## src/rtl/bg_tile_engine_if.sv

```systemverilog
// Pixel request / RAM port / result bundle for bg_tile_engine.
interface bg_tile_engine_if #(
    parameter int X_W    = 10,
    parameter int Y_W    = 9,
    parameter int ADDR_W = 13,
    parameter int BPP    = 2,
    parameter int COL_W  = 5
);
    logic              req;
    logic [X_W-1:0]    req_x;
    logic [Y_W-1:0]    req_y;
    logic              ready;
    logic [ADDR_W-1:0] ram_addr;
    logic [7:0]        ram_data;
    logic              out_valid;
    logic [COL_W-1:0]  out_color;
    logic [BPP-1:0]    out_index;
    logic              out_transp;

    modport master (
        output req, req_x, req_y, ram_data,
        input  ready, ram_addr, out_valid, out_color, out_index, out_transp
    );

    modport slave (
        input  req, req_x, req_y, ram_data,
        output ready, ram_addr, out_valid, out_color, out_index, out_transp
    );
endinterface

```

## src/rtl/bg_tile_engine.sv

```systemverilog
// Background tile renderer: scrolled pixel -> map -> tile pixel -> attribute -> palette colour.
// Optional BG_TILE_FLIP_EN: attribute bit7 h-flip, bit6 v-flip (fetch order MAP->ATTR->PIX->LUT).
module bg_tile_engine #(
    parameter int                X_W       = 10,
    parameter int                Y_W       = 9,
    parameter int                ADDR_W    = 13,
    parameter int                TILE_LOG2 = 4,
    parameter int                MCOL_LOG2 = 6,
    parameter int                MROW_LOG2 = 5,
    parameter int                BPP       = 2,
    parameter int                NPAL_LOG2 = 3,
    parameter int                COL_W     = 5,
    parameter logic [ADDR_W-1:0] MAP_BASE  = 13'h1000,
    parameter logic [ADDR_W-1:0] PIX_BASE  = 13'h0800,
    parameter logic [ADDR_W-1:0] ATTR_BASE = 13'h1800
) (
    input  logic                                             clk,
    input  logic                                             rst,
    input  logic                                             frame_start,
    input  logic [X_W-1:0]                                   scroll_x,
    input  logic [Y_W-1:0]                                   scroll_y,
    input  logic [(2**NPAL_LOG2)*(2**BPP)*COL_W-1:0]         pal_table,
    bg_tile_engine_if.slave                                  bus
);
    localparam int WX_W   = MCOL_LOG2 + TILE_LOG2;
    localparam int WY_W   = MROW_LOG2 + TILE_LOG2;
    localparam int LIN_W  = 8 + 2 * TILE_LOG2;
    localparam int BOFF_W = LIN_W + 3;
    localparam int SEL_W  = 3 - $clog2(BPP);

    typedef enum logic [2:0] {ST_IDLE, ST_MAP, ST_PIX, ST_ATTR, ST_LUT} state_t;
    state_t state_q, state_d;

    logic [X_W-1:0]             sx_sh;
    logic [Y_W-1:0]             sy_sh;
    logic [WX_W-1:0]            wx_q, wx_d;
    logic [WY_W-1:0]            wy_q, wy_d;
    logic [7:0]                 lat_q;
    logic                       accept;
    logic [TILE_LOG2-1:0]       px, py, px_eff, py_eff;
    logic [MCOL_LOG2-1:0]       col;
    logic [MROW_LOG2-1:0]       row;
    logic [7:0]                 tile, pix_byte;
    logic [NPAL_LOG2-1:0]       pal_sel;
    logic [LIN_W-1:0]           lin;
    logic [BOFF_W-1:0]          bitoff;
    logic [SEL_W-1:0]           sel;
    logic [3:0]                 sh;
    logic [BPP-1:0]             idx;
    logic [NPAL_LOG2+BPP-1:0]   pal_k;

    assign bus.ready = (state_q == ST_IDLE) || (state_q == ST_LUT);
    assign accept    = bus.req && bus.ready;

    // World coordinates wrap by truncation to the map size.
    assign wx_d = WX_W'(bus.req_x) + WX_W'(sx_sh);
    assign wy_d = WY_W'(bus.req_y) + WY_W'(sy_sh);

    assign col = wx_q[WX_W-1:TILE_LOG2];
    assign row = wy_q[WY_W-1:TILE_LOG2];
    assign px  = wx_q[TILE_LOG2-1:0];
    assign py  = wy_q[TILE_LOG2-1:0];

`ifdef BG_TILE_FLIP_EN
    // Lat_q holds the tile id here; the attribute arrives during PIX and is kept for LUT.
    logic                 hf_q;
    logic [NPAL_LOG2-1:0] pal_q;
    logic                 hf;
    assign hf       = (state_q == ST_PIX) ? bus.ram_data[7] : hf_q;
    assign px_eff   = hf ? ~px : px;
    assign py_eff   = ((state_q == ST_PIX) && bus.ram_data[6]) ? ~py : py;
    assign tile     = lat_q;
    assign pix_byte = bus.ram_data;
    assign pal_sel  = pal_q;
`else
    assign px_eff   = px;
    assign py_eff   = py;
    assign tile     = bus.ram_data;
    assign pix_byte = lat_q;
    assign pal_sel  = bus.ram_data[NPAL_LOG2-1:0];
`endif

    // Tile size is a power of two, so t*T*T + py*T + px is a plain concatenation.
    assign lin    = {tile, py_eff, px_eff};
    assign bitoff = BOFF_W'(lin) * BOFF_W'(BPP);
    assign sel    = px_eff[SEL_W-1:0];
    assign sh     = 4'(8 - BPP - BPP * int'(sel));
    assign idx    = BPP'(pix_byte >> sh);
    assign pal_k  = {pal_sel, idx};

    always_comb begin
        state_d      = state_q;
        bus.ram_addr = '0;
        unique case (state_q)
            ST_IDLE: if (accept) state_d = ST_MAP;
            ST_MAP: begin
                bus.ram_addr = MAP_BASE + ADDR_W'({row, col});
`ifdef BG_TILE_FLIP_EN
                state_d = ST_ATTR;
`else
                state_d = ST_PIX;
`endif
            end
            ST_PIX: begin
                bus.ram_addr = PIX_BASE + ADDR_W'(bitoff >> 3);
`ifdef BG_TILE_FLIP_EN
                state_d = ST_LUT;
`else
                state_d = ST_ATTR;
`endif
            end
            ST_ATTR: begin
                bus.ram_addr = ATTR_BASE + ADDR_W'({row, col});
`ifdef BG_TILE_FLIP_EN
                state_d = ST_PIX;
`else
                state_d = ST_LUT;
`endif
            end
            ST_LUT:  state_d = accept ? ST_MAP : ST_IDLE;
            default: state_d = ST_IDLE;
        endcase
    end

    always_ff @(posedge clk or posedge rst) begin
        if (rst) begin
            state_q        <= ST_IDLE;
            sx_sh          <= '0;
            sy_sh          <= '0;
            wx_q           <= '0;
            wy_q           <= '0;
            lat_q          <= '0;
            bus.out_valid  <= 1'b0;
            bus.out_color  <= '0;
            bus.out_index  <= '0;
            bus.out_transp <= 1'b0;
`ifdef BG_TILE_FLIP_EN
            hf_q           <= 1'b0;
            pal_q          <= '0;
`endif
        end else begin
            state_q <= state_d;
            if (frame_start) begin
                sx_sh <= scroll_x;
                sy_sh <= scroll_y;
            end
            if (accept) begin
                wx_q <= wx_d;
                wy_q <= wy_d;
            end
            if (state_q == ST_ATTR) lat_q <= bus.ram_data;
`ifdef BG_TILE_FLIP_EN
            if (state_q == ST_PIX) begin
                hf_q  <= bus.ram_data[7];
                pal_q <= bus.ram_data[NPAL_LOG2-1:0];
            end
`endif
            bus.out_valid <= (state_q == ST_LUT);
            if (state_q == ST_LUT) begin
                bus.out_index  <= idx;
                bus.out_color  <= pal_table[int'(pal_k)*COL_W +: COL_W];
                bus.out_transp <= (idx == '0);
            end
        end
    end
endmodule

```

## src/flat_wrapper.sv

```systemverilog
// flat-port wrapper written by rule: the top's interface ports become plain ports
module bg_tile_engine_flat 
#(
    parameter int                X_W       = 10,
    parameter int                Y_W       = 9,
    parameter int                ADDR_W    = 13,
    parameter int                TILE_LOG2 = 4,
    parameter int                MCOL_LOG2 = 6,
    parameter int                MROW_LOG2 = 5,
    parameter int                BPP       = 2,
    parameter int                NPAL_LOG2 = 3,
    parameter int                COL_W     = 5,
    parameter logic [ADDR_W-1:0] MAP_BASE  = 13'h1000,
    parameter logic [ADDR_W-1:0] PIX_BASE  = 13'h0800,
    parameter logic [ADDR_W-1:0] ATTR_BASE = 13'h1800
)
  (clk, rst, frame_start, scroll_x, scroll_y, pal_table, bus_req, bus_req_x, bus_req_y, bus_ram_data, bus_ready, bus_ram_addr, bus_out_valid, bus_out_color, bus_out_index, bus_out_transp);
  bg_tile_engine_if #(.X_W(X_W), .Y_W(Y_W), .ADDR_W(ADDR_W), .BPP(BPP), .COL_W(COL_W)) bus_i ();
  input  logic clk;
  input  logic rst;
  input  logic frame_start;
  input  logic [X_W-1:0] scroll_x;
  input  logic [Y_W-1:0] scroll_y;
  input  logic [(2**NPAL_LOG2)*(2**BPP)*COL_W-1:0] pal_table;
  input wire logic [$bits(bus_i.req)-1:0] bus_req;
  input wire logic [$bits(bus_i.req_x)-1:0] bus_req_x;
  input wire logic [$bits(bus_i.req_y)-1:0] bus_req_y;
  input wire logic [$bits(bus_i.ram_data)-1:0] bus_ram_data;
  output wire logic [$bits(bus_i.ready)-1:0] bus_ready;
  output wire logic [$bits(bus_i.ram_addr)-1:0] bus_ram_addr;
  output wire logic [$bits(bus_i.out_valid)-1:0] bus_out_valid;
  output wire logic [$bits(bus_i.out_color)-1:0] bus_out_color;
  output wire logic [$bits(bus_i.out_index)-1:0] bus_out_index;
  output wire logic [$bits(bus_i.out_transp)-1:0] bus_out_transp;
  assign bus_i.req = bus_req;
  assign bus_i.req_x = bus_req_x;
  assign bus_i.req_y = bus_req_y;
  assign bus_i.ram_data = bus_ram_data;
  assign bus_ready = bus_i.ready;
  assign bus_ram_addr = bus_i.ram_addr;
  assign bus_out_valid = bus_i.out_valid;
  assign bus_out_color = bus_i.out_color;
  assign bus_out_index = bus_i.out_index;
  assign bus_out_transp = bus_i.out_transp;
  bg_tile_engine #(.X_W(X_W), .Y_W(Y_W), .ADDR_W(ADDR_W), .TILE_LOG2(TILE_LOG2), .MCOL_LOG2(MCOL_LOG2), .MROW_LOG2(MROW_LOG2), .BPP(BPP), .NPAL_LOG2(NPAL_LOG2), .COL_W(COL_W), .MAP_BASE(MAP_BASE), .PIX_BASE(PIX_BASE), .ATTR_BASE(ATTR_BASE)) u_core (.clk(clk), .rst(rst), .frame_start(frame_start), .scroll_x(scroll_x), .scroll_y(scroll_y), .pal_table(pal_table), .bus(bus_i));
endmodule
```

## config.mk

```make
export PLATFORM = ihp-sg13g2
export DESIGN_NAME = bg_tile_engine_flat
export DESIGN_NICKNAME = d
export VERILOG_FILES = /design/src/rtl/bg_tile_engine_if.sv /design/src/rtl/bg_tile_engine.sv /design/src/flat_wrapper.sv
export SDC_FILE = /design/constraint.sdc
export NUM_CORES = 1
export LEC_CHECK = 0
export BUFFER_PORTS_ARGS = -buffer_cell sg13g2_buf_2
export CAP_MARGIN = 10
export CORE_MARGIN = 20
export CORE_UTILIZATION = 54
export CTS_BUF_LIST = sg13g2_buf_4 sg13g2_buf_8
export DETAILED_ROUTE_END_ITERATION = 8
export HOLD_SLACK_MARGIN = 0.1
export PLACE_DENSITY = 0.89
export SKIP_LAST_GASP = 1
export SYNTH_ARGS = -nofsm -noshare
export SYNTH_HDL_FRONTEND = slang
export SYNTH_SLANG_ARGS = --single-unit
```

## constraint.sdc

```tcl
create_clock -name clk -period 2.3 [get_ports clk]
set_input_delay 0.115 -clock clk [delete_from_list [all_inputs] [get_ports clk]]
set_output_delay 0.115 -clock clk [all_outputs]
set_load 0.05 [all_outputs]
```

==> impl_metrics.ini, run 1 <==
[sta]
min_period_ps = 1754
final_max_slew_viol_count = 0
slew_headroom = 0.8922
max_freq_mhz = 570.2
drv_fanout = 1
layout_setup_ws_ps = 546.3
setup_tns_ps = 0
setup_viol = 0
clock_skew_ps = 5.278
hold_slack_ps = 111.3
hold_viol_final = 0
worst_slew_pin_slew_ps = 270.4
rsz0062_at_grt = no
period_share = 0.7625

[power_and_ir_drop]
swShare = 0.3370
peakVddDrop_mv = 11.45
p_clk_frac = 0.141
combPwrFrac = 0.527
pwr_density_cell_nw_per_um2 = 522.2
p_sw_w = 0.002018
internal_power_w = 0.003970
p_leak_nw = 280.8
power_frac_seq = 0.333

[clock_network]
cts_buffers = 17
cts_tree = done
clock_tree.buffer_depth = 2
post_cts_resized = 0
cts_setup_buffers = 0
clk_latency_ps = 330
clkTransAtPathRegs_ps = 30
cts_max_level = 4
hold_buffers = 45
root_buffer = buf_4
numClockSinks = 58

[synthesis]
ys_seq_area_frac = 0.3488
yosysMostFrequentCell = dfrbpq_1
synth.top_cells.by_count = dfrbpq_1, mux2_1, o21ai_1
synth_area_leaders = dfrbpq_1, mux4_1, mux2_1
post-synth-top-area-fraction = 0.3488
syn-cell-area_um2 = 8147
postSynthAreaPerCell_um2 = 16.80
synth_warnings = 1
ys.flop_type = dfrbpq_1
synth_seq_cells = 58
syn-num-nets = 695
ys_types = 26
synth_cells = 485
yosys.area.top_type = dfrbpq_1

[critical_path]
required_ps = 2510
startpoint_type = register
worstReg2RegEnd = u_core.bus.out_color[0]
critical-path-top-delay-family = buffers and inverters
max_stage_delay_ps = 300
rr_worst_depth = 9
cp.arrival_ps = 1970
crit_chain = mux4_1, buf_1, buf_1, buf_1, nand3_1, o21ai_1, nor4_1, a22oi_1, inv_1
critPathBufInv = 4
critPathCaptureType = register
rrSetupSlack_ps = 550
path_common_cell = buf_1
crit_fanout = 8
reg2reg_from = u_core.wx_q[0]
cp_slowest_cell = mux4_1
worstSetupPathType = register to register

[placed_design]
gp_congestion = 0.6067
port_buffers = 232
pre_cts_ws_ps = 570.9
dp_hpwl_um = 20200

[floorplanning]
fp.dieW_um = 162.8
row_count = 31
die_area_um2 = 26510
taps = 0
io_pins = 233
initial_core_util = 0.5680
fp.dieH_um = 162.8
fp.coreArea_um2 = 14340

[route]
wl_metal4_um = 1322
drtIter0Drc = 371
wl_per_cell_um = 31.02
vias = 4960
drtPass1Iterations = 5
wl_metal3_um = 10680
drc_errors = 0
routed_wl_um = 24720
wl_metal2_um = 12710
postRouteAntennaNets = 0
viasPerCell = 6.223

[outcome]
status = finished, violations left
violations = fanout limit

[global_routing]
track_usage = 0.1235
antenna_found_initial = 0
grt_pass1_wl_um = 36460
grt_max_degree = 17
overflow = 0
grt_pass1_vias = 5004

[min_path]
hold_end = u_core.wx_q[5]
hold_depth = 4
worstHoldStart = bus_req_x[5]
hold_class = input pin to register

[layout]
area_growth_pct = 40.76
layout-drive-gt1-share = 0.3149
fillers = 584
diodes = 0
final_nets = 1003

[job]
cap_violations = 0
## worst register-to-register path, stage delays in order, from the launching register on
cell and delay (ps):
dfrbpq_1 210, mux4_1 300, buf_1 190, buf_1 240, buf_1 150, nand3_1 150, o21ai_1 170, nor4_1 80
a22oi_1 100, inv_1 60
## worst max path at each step
stage	start	to	slack [ps]	cells past startpoint
after floorplan	u_core.state_q[0]	u_core.wy_q[8]	950	6
after global placement	u_core.wx_q[0]	u_core.bus.out_color[3]	660	8
after detailed placement	u_core.wx_q[0]	u_core.bus.out_color[3]	570	8
after CTS	u_core.wx_q[0]	u_core.bus.out_color[3]	570	8
after global routing	u_core.wx_q[0]	u_core.bus.out_color[3]	450	8
final	u_core.wx_q[0]	u_core.bus.out_color[0]	550	9
## cell families after synthesis
kind of cell,Yosys count,share of synthesized area
AO/OA/AOI/OAI,97,0.1193
flip-flops,58,0.3488
AND/OR/NAND/NOR,159,0.1668
multiplexers,81,0.2539
XOR/XNOR,34,0.06059
buffers and inverters,56,0.05056
## power by group through the flow
stage	Clock (W)	Sequential, W	Combinational, W
after floorplan	0	0.00206	0.00231
after global placement	0	0.00198	0.00294
after detailed placement	0	0.00200	0.00305
after CTS	0.000854	0.00199	0.00312
after global routing	0.000896	0.00202	0.00335
final	0.000843	0.00199	0.00315
## cell type report
type	instances	area (µm²)	area share
flip-flops and latches	58	2841	0.2478
multi-input cells	371	4893	0.4267
clock inverters	6	32.66	0.002848
repair buffers	329	3221	0.2809
clock buffers	17	391.9	0.03418
inverters	16	87.09	0.007595
## cell usage in the layout, fill, tap and decap left out
cell	synthesis	final
o21ai_1	44	44
nand3_1	13	13
buf_4	3	1
buf_2	7	234
mux2_1	51	51
a22oi_1	28	28
xor2_1	6	6
and4_1	1	1
a221oi_1	5	5
buf_1	30	50
mux4_1	30	30
and2_1	4	4
dfrbpq_1	58	58
a21oi_1	16	16
nor4_1	4	4
nor2_1	29	29
or2_1	8	8
nor3_1	11	11
xnor2_1	28	28
and3_1	3	3
nand2_1	36	36
buf_8	0	16
dlygate4sd3_1	0	45
inv_1	16	22
a21o_1	4	4
nand4_1	6	6
nand2b_1	22	22
nor2b_1	22	22
## per-stage QoR
stage	utilization	instance area (µm²)	std cells	total power [W]
after CTS	0.7995	11470	797	0.005963
after global placement	0.7187	10310	729	0.004928
after detailed placement	0.7187	10310	729	0.005046
after global routing	0.7995	11470	797	0.006261
final	0.7995	11470	797	0.005988
after floorplan	-	8147	485	0.004367
## flip-flops by register name, indices dropped and copies added (netlist names)
signal,count
u_core.state_q,3
u_core.wy_q,9
u_core.lat_q,8
u_core.bus.out_index,2
u_core.bus.out_valid,1
u_core.bus.out_color,5
u_core.sy_sh,9
u_core.wx_q,10
u_core.sx_sh,10
u_core.bus.out_transp,1
## routing by layer
layer / track usage / vias to the layer above / share of wire
Metal3: 0.1811 / 224 / 0.43
Metal4: 0.006565 / 2 / 0.053
Metal1: - / 2449 / -
Metal5: 0 / - / 0.00049
Metal2: 0.3245 / 2285 / 0.51
No activity file was read; power rests on OpenSTA's default activity.
==> run 2: changes to the inputs <==
--- a/config.mk
+++ b/config.mk
@@ -5,14 +5,15 @@
 export SDC_FILE = /design/constraint.sdc
 export NUM_CORES = 1
 export LEC_CHECK = 0
+export ABC_AREA = 1
 export BUFFER_PORTS_ARGS = -buffer_cell sg13g2_buf_2
 export CAP_MARGIN = 10
 export CORE_MARGIN = 20
-export CORE_UTILIZATION = 54
+export CORE_UTILIZATION = 51
 export CTS_BUF_LIST = sg13g2_buf_4 sg13g2_buf_8
 export DETAILED_ROUTE_END_ITERATION = 8
 export HOLD_SLACK_MARGIN = 0.1
-export PLACE_DENSITY = 0.89
+export PLACE_DENSITY = 0.84
 export SKIP_LAST_GASP = 1
 export SYNTH_ARGS = -nofsm -noshare
 export SYNTH_HDL_FRONTEND = slang
==> constraint.sdc (replaced) <==
create_clock -name clk -period 1.7 [get_ports clk]
set_input_delay 0.085 -clock clk [delete_from_list [all_inputs] [get_ports clk]]
set_output_delay 0.085 -clock clk [all_outputs]
set_load 0.05 [all_outputs]
==> run 2 against run 1 <==
Against the previous run:
- the flow still finishes with violations (fanout limit)
- total power rose by 22%
- clock skew rose by 3.2 ps
- critical path depth rose by 4
- largest power group unchanged
- fmax rose by 13%
- clock power rose by 34%
- core utilization fell by 5.3 points
- design area rose by 3.2%
- critical endpoint unchanged
- critical path type unchanged
- global-route usage rose by 0.90 points
- count of clock-buffer cells in the layout did not move
- cell count rose by 26%
- sequential share of layout area fell by 0.76 points
- worst hold slack improved by 22 ps
==> impl_metrics.ini, run 2 <==
[job]
cap_violations = 0

[critical_path]
rr_worst_depth = 13
max_stage_delay_ps = 260
reg2reg_from = u_core.wx_q[0]
worstSetupPathType = register to register
crit_fanout = 8
path_common_cell = nand3_1
startpoint_type = register
worstReg2RegEnd = u_core.bus.out_color[0]
crit_chain = inv_2, a21oi_1, o21ai_1, nand2_1, buf_1, buf_1, buf_2, nand2b_1, nand3_1, nand3_1, nand3_1, nand3_1, o21ai_1
critPathBufInv = 4
cp_slowest_cell = dfrbpq_1
critPathCaptureType = register
required_ps = 1900
rrSetupSlack_ps = 140
critical-path-top-delay-family = buffers and inverters
cp.arrival_ps = 1750

[route]
wl_metal4_um = 2116
drtPass1Iterations = 5
wl_per_cell_um = 27.47
wl_metal3_um = 10520
routed_wl_um = 27690
drtIter0Drc = 449
wl_metal2_um = 15010
vias = 6074
drc_errors = 0
postRouteAntennaNets = 0
viasPerCell = 6.026

[layout]
area_growth_pct = 42.65
fillers = 715
layout_common_cells = buf_2, a21oi_1, nand2_1
final_common_cell = buf_2
final_nets = 1214
design_area_um2 = 11840
layout-drive-gt1-share = 0.2728
diodes = 0
reg_top3 = u_core.sx_sh: 10 flops, u_core.wx_q: 10 flops
final_cells = 1008

[floorplanning]
fp.coreArea_um2 = 15870
row_count = 33
io_pins = 233
die_area_um2 = 28080
fp.dieW_um = 167.6
initial_core_util = 0.5230
fp.dieH_um = 167.6
taps = 0

[synthesis]
postSynthAreaPerCell_um2 = 12.41
syn-cell-area_um2 = 8299
synth.top_cells.by_count = a21oi_1, nand2_1, inv_1, o21ai_1
ys_seq_area_frac = 0.3424
post-synth-top-area-fraction = 0.3424
synth_area_leaders = dfrbpq_1, a21oi_1, nand2_1
ys.flop_type = dfrbpq_1
synth_warnings = 1
synth_cells = 669
syn-num-nets = 879
yosys.area.top_type = dfrbpq_1
synth_seq_cells = 58
yosysMostFrequentCell = a21oi_1
ys_types = 25

[clock_network]
cts_tree = done
cts_max_level = 4
root_buffer = buf_4
clk_latency_ps = 340
clock_tree.buffer_depth = 2
numClockSinks = 58
clkTransAtPathRegs_ps = 30
cts_buffers = 17

[global_routing]
grt_pass1_wl_um = 41730
grt_pass1_vias = 5790
grt_max_degree = 17
track_usage = 0.1325
overflow = 0
antenna_found_initial = 0

[placed_design]
pre_cts_ws_ps = 142.1
dp_hpwl_um = 21490
port_buffers = 232
dp_cells = 933
placed_cell_area_um2 = 10570
gp_congestion = 0.6242

[sta]
hold_viol_final = 0
clock_skew_ps = 8.494
max_freq_mhz = 641.8
period_share = 0.9166
min_period_ps = 1558
final_max_slew_viol_count = 0
hold_slack_ps = 133.5
slew_headroom = 0.8865
layout_setup_ws_ps = 141.8
setup_viol = 0
drv_fanout = 1
worst_slew_pin_slew_ps = 284.7
setup_tns_ps = 0
rsz0062_at_grt = no

[min_path]
worstHoldStart = bus_req_x[8]
hold_class = input pin to register
hold_end = u_core.wx_q[8]
hold_depth = 6

[outcome]
status = finished, violations left
violations = fanout limit

[power_and_ir_drop]
p_leak_nw = 351.3
peakVddDrop_mv = 18.31
pwr_density_cell_nw_per_um2 = 619.5
run 2: kinds of logic after synthesis:
family,Yosys count,synth area share
flip-flops,58,0.3424
AO/OA/AOI/OAI,179,0.2007
AND/OR/NAND/NOR,285,0.2890
multiplexers,15,0.03280
buffers and inverters,104,0.08614
XOR/XNOR,28,0.04897
run 2: worst max-delay path by stage:
stage                                 start                 endpoint  depth (start not counted)
after global placement       u_core.wx_q[0]  u_core.bus.out_color[0]                         13
after detailed placement     u_core.wx_q[0]  u_core.bus.out_color[2]                         12
after global routing         u_core.wx_q[0]  u_core.bus.out_color[3]                         11
after CTS                   u_core.sy_sh[0]           u_core.wy_q[7]                         15
after floorplan           u_core.state_q[0]           u_core.wx_q[1]                          6
final                        u_core.wx_q[0]  u_core.bus.out_color[0]                         13
run 2: per-layer routing:
metal,GRT usage,vias up,part of all wire
Metal2,0.3748,2795,0.54
Metal5,0,-,0.0013
Metal4,0.005840,11,0.076
Metal3,0.1752,343,0.38
Metal1,-,2925,-
run 2: cell type report:
type	instances	area [µm²]	area share
repair buffers	358	3476	0.2936
multi-input cells	507	4750	0.4012
clock inverters	6	32.66	0.002759
clock buffers	17	391.9	0.03310
inverters	62	344.7	0.02912
flip-flops and latches	58	2843	0.2402
run 2: repair_timing:
action	4_1_cts	5_1_grt
resized for setup	0	5
hold buffers	51	0
setup buffers	0	2
endpoints found under the setup margin	0	4
hold endpoints to repair	47	0
run 2: per-stage QoR:
| step | util | total power [W] |
|---|---|---|
| after global placement | 0.6662 | 0.005859 |
| final | 0.7461 | 0.007335 |
| after CTS | 0.7455 | 0.007238 |
| after detailed placement | 0.6662 | 0.006004 |
| after floorplan | - | 0.005059 |
| after global routing | 0.7461 | 0.007746 |
run 2: report_power, final:
group	internal [W]	total (W)	switching, W
clock network	0.000718	0.00113	0.000414
logic	0.00125	0.00355	0.00230
registers	0.00247	0.00265	0.000182
run 2: worst register-to-register path, delay by kind of cell, from the launching register on:
| family | cells | stage delay, ps |
|---|---|---|
| buffers and inverters | 4 | 520 |
| and+or+nand+nor | 6 | 460 |
| DFF | 1 | 260 |
| AOI/OAI and AO/OA | 3 | 190 |
==> run 3: changes to the inputs <==
--- a/config.mk
+++ b/config.mk
@@ -6,14 +6,17 @@
 export NUM_CORES = 1
 export LEC_CHECK = 0
 export ABC_AREA = 1
+export ABC_CLOCK_PERIOD_IN_PS = 1700
 export BUFFER_PORTS_ARGS = -buffer_cell sg13g2_buf_2
 export CAP_MARGIN = 10
 export CORE_MARGIN = 20
 export CORE_UTILIZATION = 51
 export CTS_BUF_LIST = sg13g2_buf_4 sg13g2_buf_8
+export CTS_CLUSTER_SIZE = 5
 export DETAILED_ROUTE_END_ITERATION = 8
 export HOLD_SLACK_MARGIN = 0.1
 export PLACE_DENSITY = 0.84
+export REMOVE_ABC_BUFFERS = 1
 export SKIP_LAST_GASP = 1
 export SYNTH_ARGS = -nofsm -noshare
 export SYNTH_HDL_FRONTEND = slang
==> run 3 against run 2 <==
Against the previous run:
- the flow still finishes with violations (fanout limit)
- critical path depth increased by 4
- critical endpoint is now u_core.wy_q[7]
- core utilization increased by 0.66 points
- highest routed layer unchanged
- count of clock-buffer cells in the layout unchanged
==> impl_metrics.ini, run 3 (same netlist as run 2, synthesis figures left out) <==
[min_path]
hold_end = u_core.sx_sh[8]
hold_depth = 3
worstHoldStart = frame_start
hold_class = input pin to register

[placed_design]
port_buffers = 232
pre_cts_ws_ps = 170.7
dp_cells = 931
placed_cell_area_um2 = 10600
gp_congestion = 0.6500
dp_hpwl_um = 20940

[critical_path]
crit_start = bus_req_y[0]
required_ps = 1900
critPathCaptureType = register
rr_worst_depth = 15
worstSetupPathType = input pin to register
worstReg2RegEnd = u_core.wy_q[7]
reg2reg_from = u_core.sy_sh[0]
crit_chain = dlygate4sd3_1, buf_2, nand2_2, o21ai_1, nand2_1, o21ai_1, nand2_1, nand2_1, nand2_1, nand2_2, nand2_2, nand2_2, nand2_2, nand2_2, xnor2_1, dlygate4sd3_1, a21oi_1
rrSetupSlack_ps = 50
startpoint_type = input pin
crit_fanout = 3
cp_slowest_cell = dlygate4sd3_1
max_stage_delay_ps = 380
path_common_cell = nand2_2
cp.depth = 17
critPathBufInv = 3
cp.arrival_ps = 1860
critical-path-top-delay-family = buffers and inverters

[floorplanning]
fp.coreArea_um2 = 15870
row_count = 33
taps = 0
die_area_um2 = 28080
io_pins = 233
fp.dieH_um = 167.6
initial_core_util = 0.5230
fp.dieW_um = 167.6

[clock_network]
numClockSinks = 58
cts_buffers = 17
clock_tree.buffer_depth = 2
cts_max_level = 4
cts_tree = done
clk_latency_ps = 330
root_buffer = buf_4
clkTransAtPathRegs_ps = 30

[job]
cap_violations = 0

[sta]
max_freq_mhz = 603.2
worst_slew_pin_slew_ps = 261.6
slew_headroom = 0.8957
period_share = 0.9752
final_max_slew_viol_count = 0
drv_fanout = 1
setup_viol = 0
layout_setup_ws_ps = 42.24
min_period_ps = 1658
hold_viol_final = 0
rsz0062_at_grt = yes
clock_skew_ps = 5.164
hold_slack_ps = 137.3

[layout]
final_nets = 1217
design_area_um2 = 11940
diodes = 0
final_core_util = 0.7528
final_common_cell = buf_2
area_growth_pct = 43.92
layout-drive-gt1-share = 0.2789
final_cells = 1011
fillers = 695
reg_top3 = u_core.sx_sh: 10 flops, u_core.wx_q: 10 flops
layout_common_cells = buf_2, a21oi_1, nand2_1

[route]
vias = 5970
wl_per_cell_um = 27.41
drtPass1Iterations = 4
postRouteAntennaNets = 0
drc_errors = 0
routed_wl_um = 27710
drtIter0Drc = 433
viasPerCell = 5.905

[power_and_ir_drop]
p_leak_nw = 348.6
peakVddDrop_mv = 13.19
pwr_density_cell_nw_per_um2 = 627.4

[outcome]
status = finished, violations left
violations = fanout limit

[global_routing]
grt_pass1_vias = 5827
grt_pass1_wl_um = 41600
track_usage = 0.1309
overflow = 0
antenna_found_initial = 0
grt_max_degree = 17
run 3: changes by cell type in the layout (fill, tap and decap cells not counted), sizes merged:
cell / delta
buf: -1
dlygate4sd3: +4
run 3: power breakdown:
group	switching (W)	internal, W
combinational	0.00234	0.00137
sequential	0.000181	0.00247
clock	0.000405	0.000718
run 3: worst min-delay path: stages:
cell     delay, ps
buf_2          100
buf_1          160
o21ai_1         90
run 3: final cells by class:
cell class	instances	area, µm²	area share
Clock buffer	17	391.9	0.03281
Clock inverter	6	32.66	0.002734
Inverter	62	344.7	0.02886
Multi-Input combinational cell	507	4750	0.3977
Sequential cell	58	2845	0.2382
Timing Repair Buffer	361	3580	0.2997
run 3: per-stage QoR:
step,power [W],setup TNS [ps]
2_1_floorplan,0.004811,-1427
3_3_place_gp,0.005959,0
3_5_place_dp,0.006110,0
4_1_cts,0.007376,0
5_1_grt,0.007913,-51.34
6_report,0.007494,0
run 3: repair_timing:
| action | 4_1_cts | 5_1_grt |
|---|---|---|
| setup buffers | 0 | 3 |
| endpoints found under the setup margin | 0 | 6 |
| endpoints found under the hold margin | 49 | 0 |
| gates resized for setup | 0 | 5 |
| hold buffers | 55 | 0 |
run 3: routing by layer:
metal	global-route usage	vias up	wire, µm
Metal5	0.002128	-	131
Metal4	0.008598	4	1698
Metal1	-	2935	-
Metal3	0.1900	269	11600
Metal2	0.3425	2762	14280
run 3: worst max-delay path by stage:
stage | slack [ps] | to
after detailed placement | 170 | u_core.bus.out_color[3]
after floorplan | -330 | u_core.bus.out_color[2]
final | 40 | u_core.wy_q[7]
after global routing | -50 | u_core.wy_q[7]
after global placement | 260 | u_core.bus.out_color[3]
after CTS | 70 | u_core.wy_q[7]
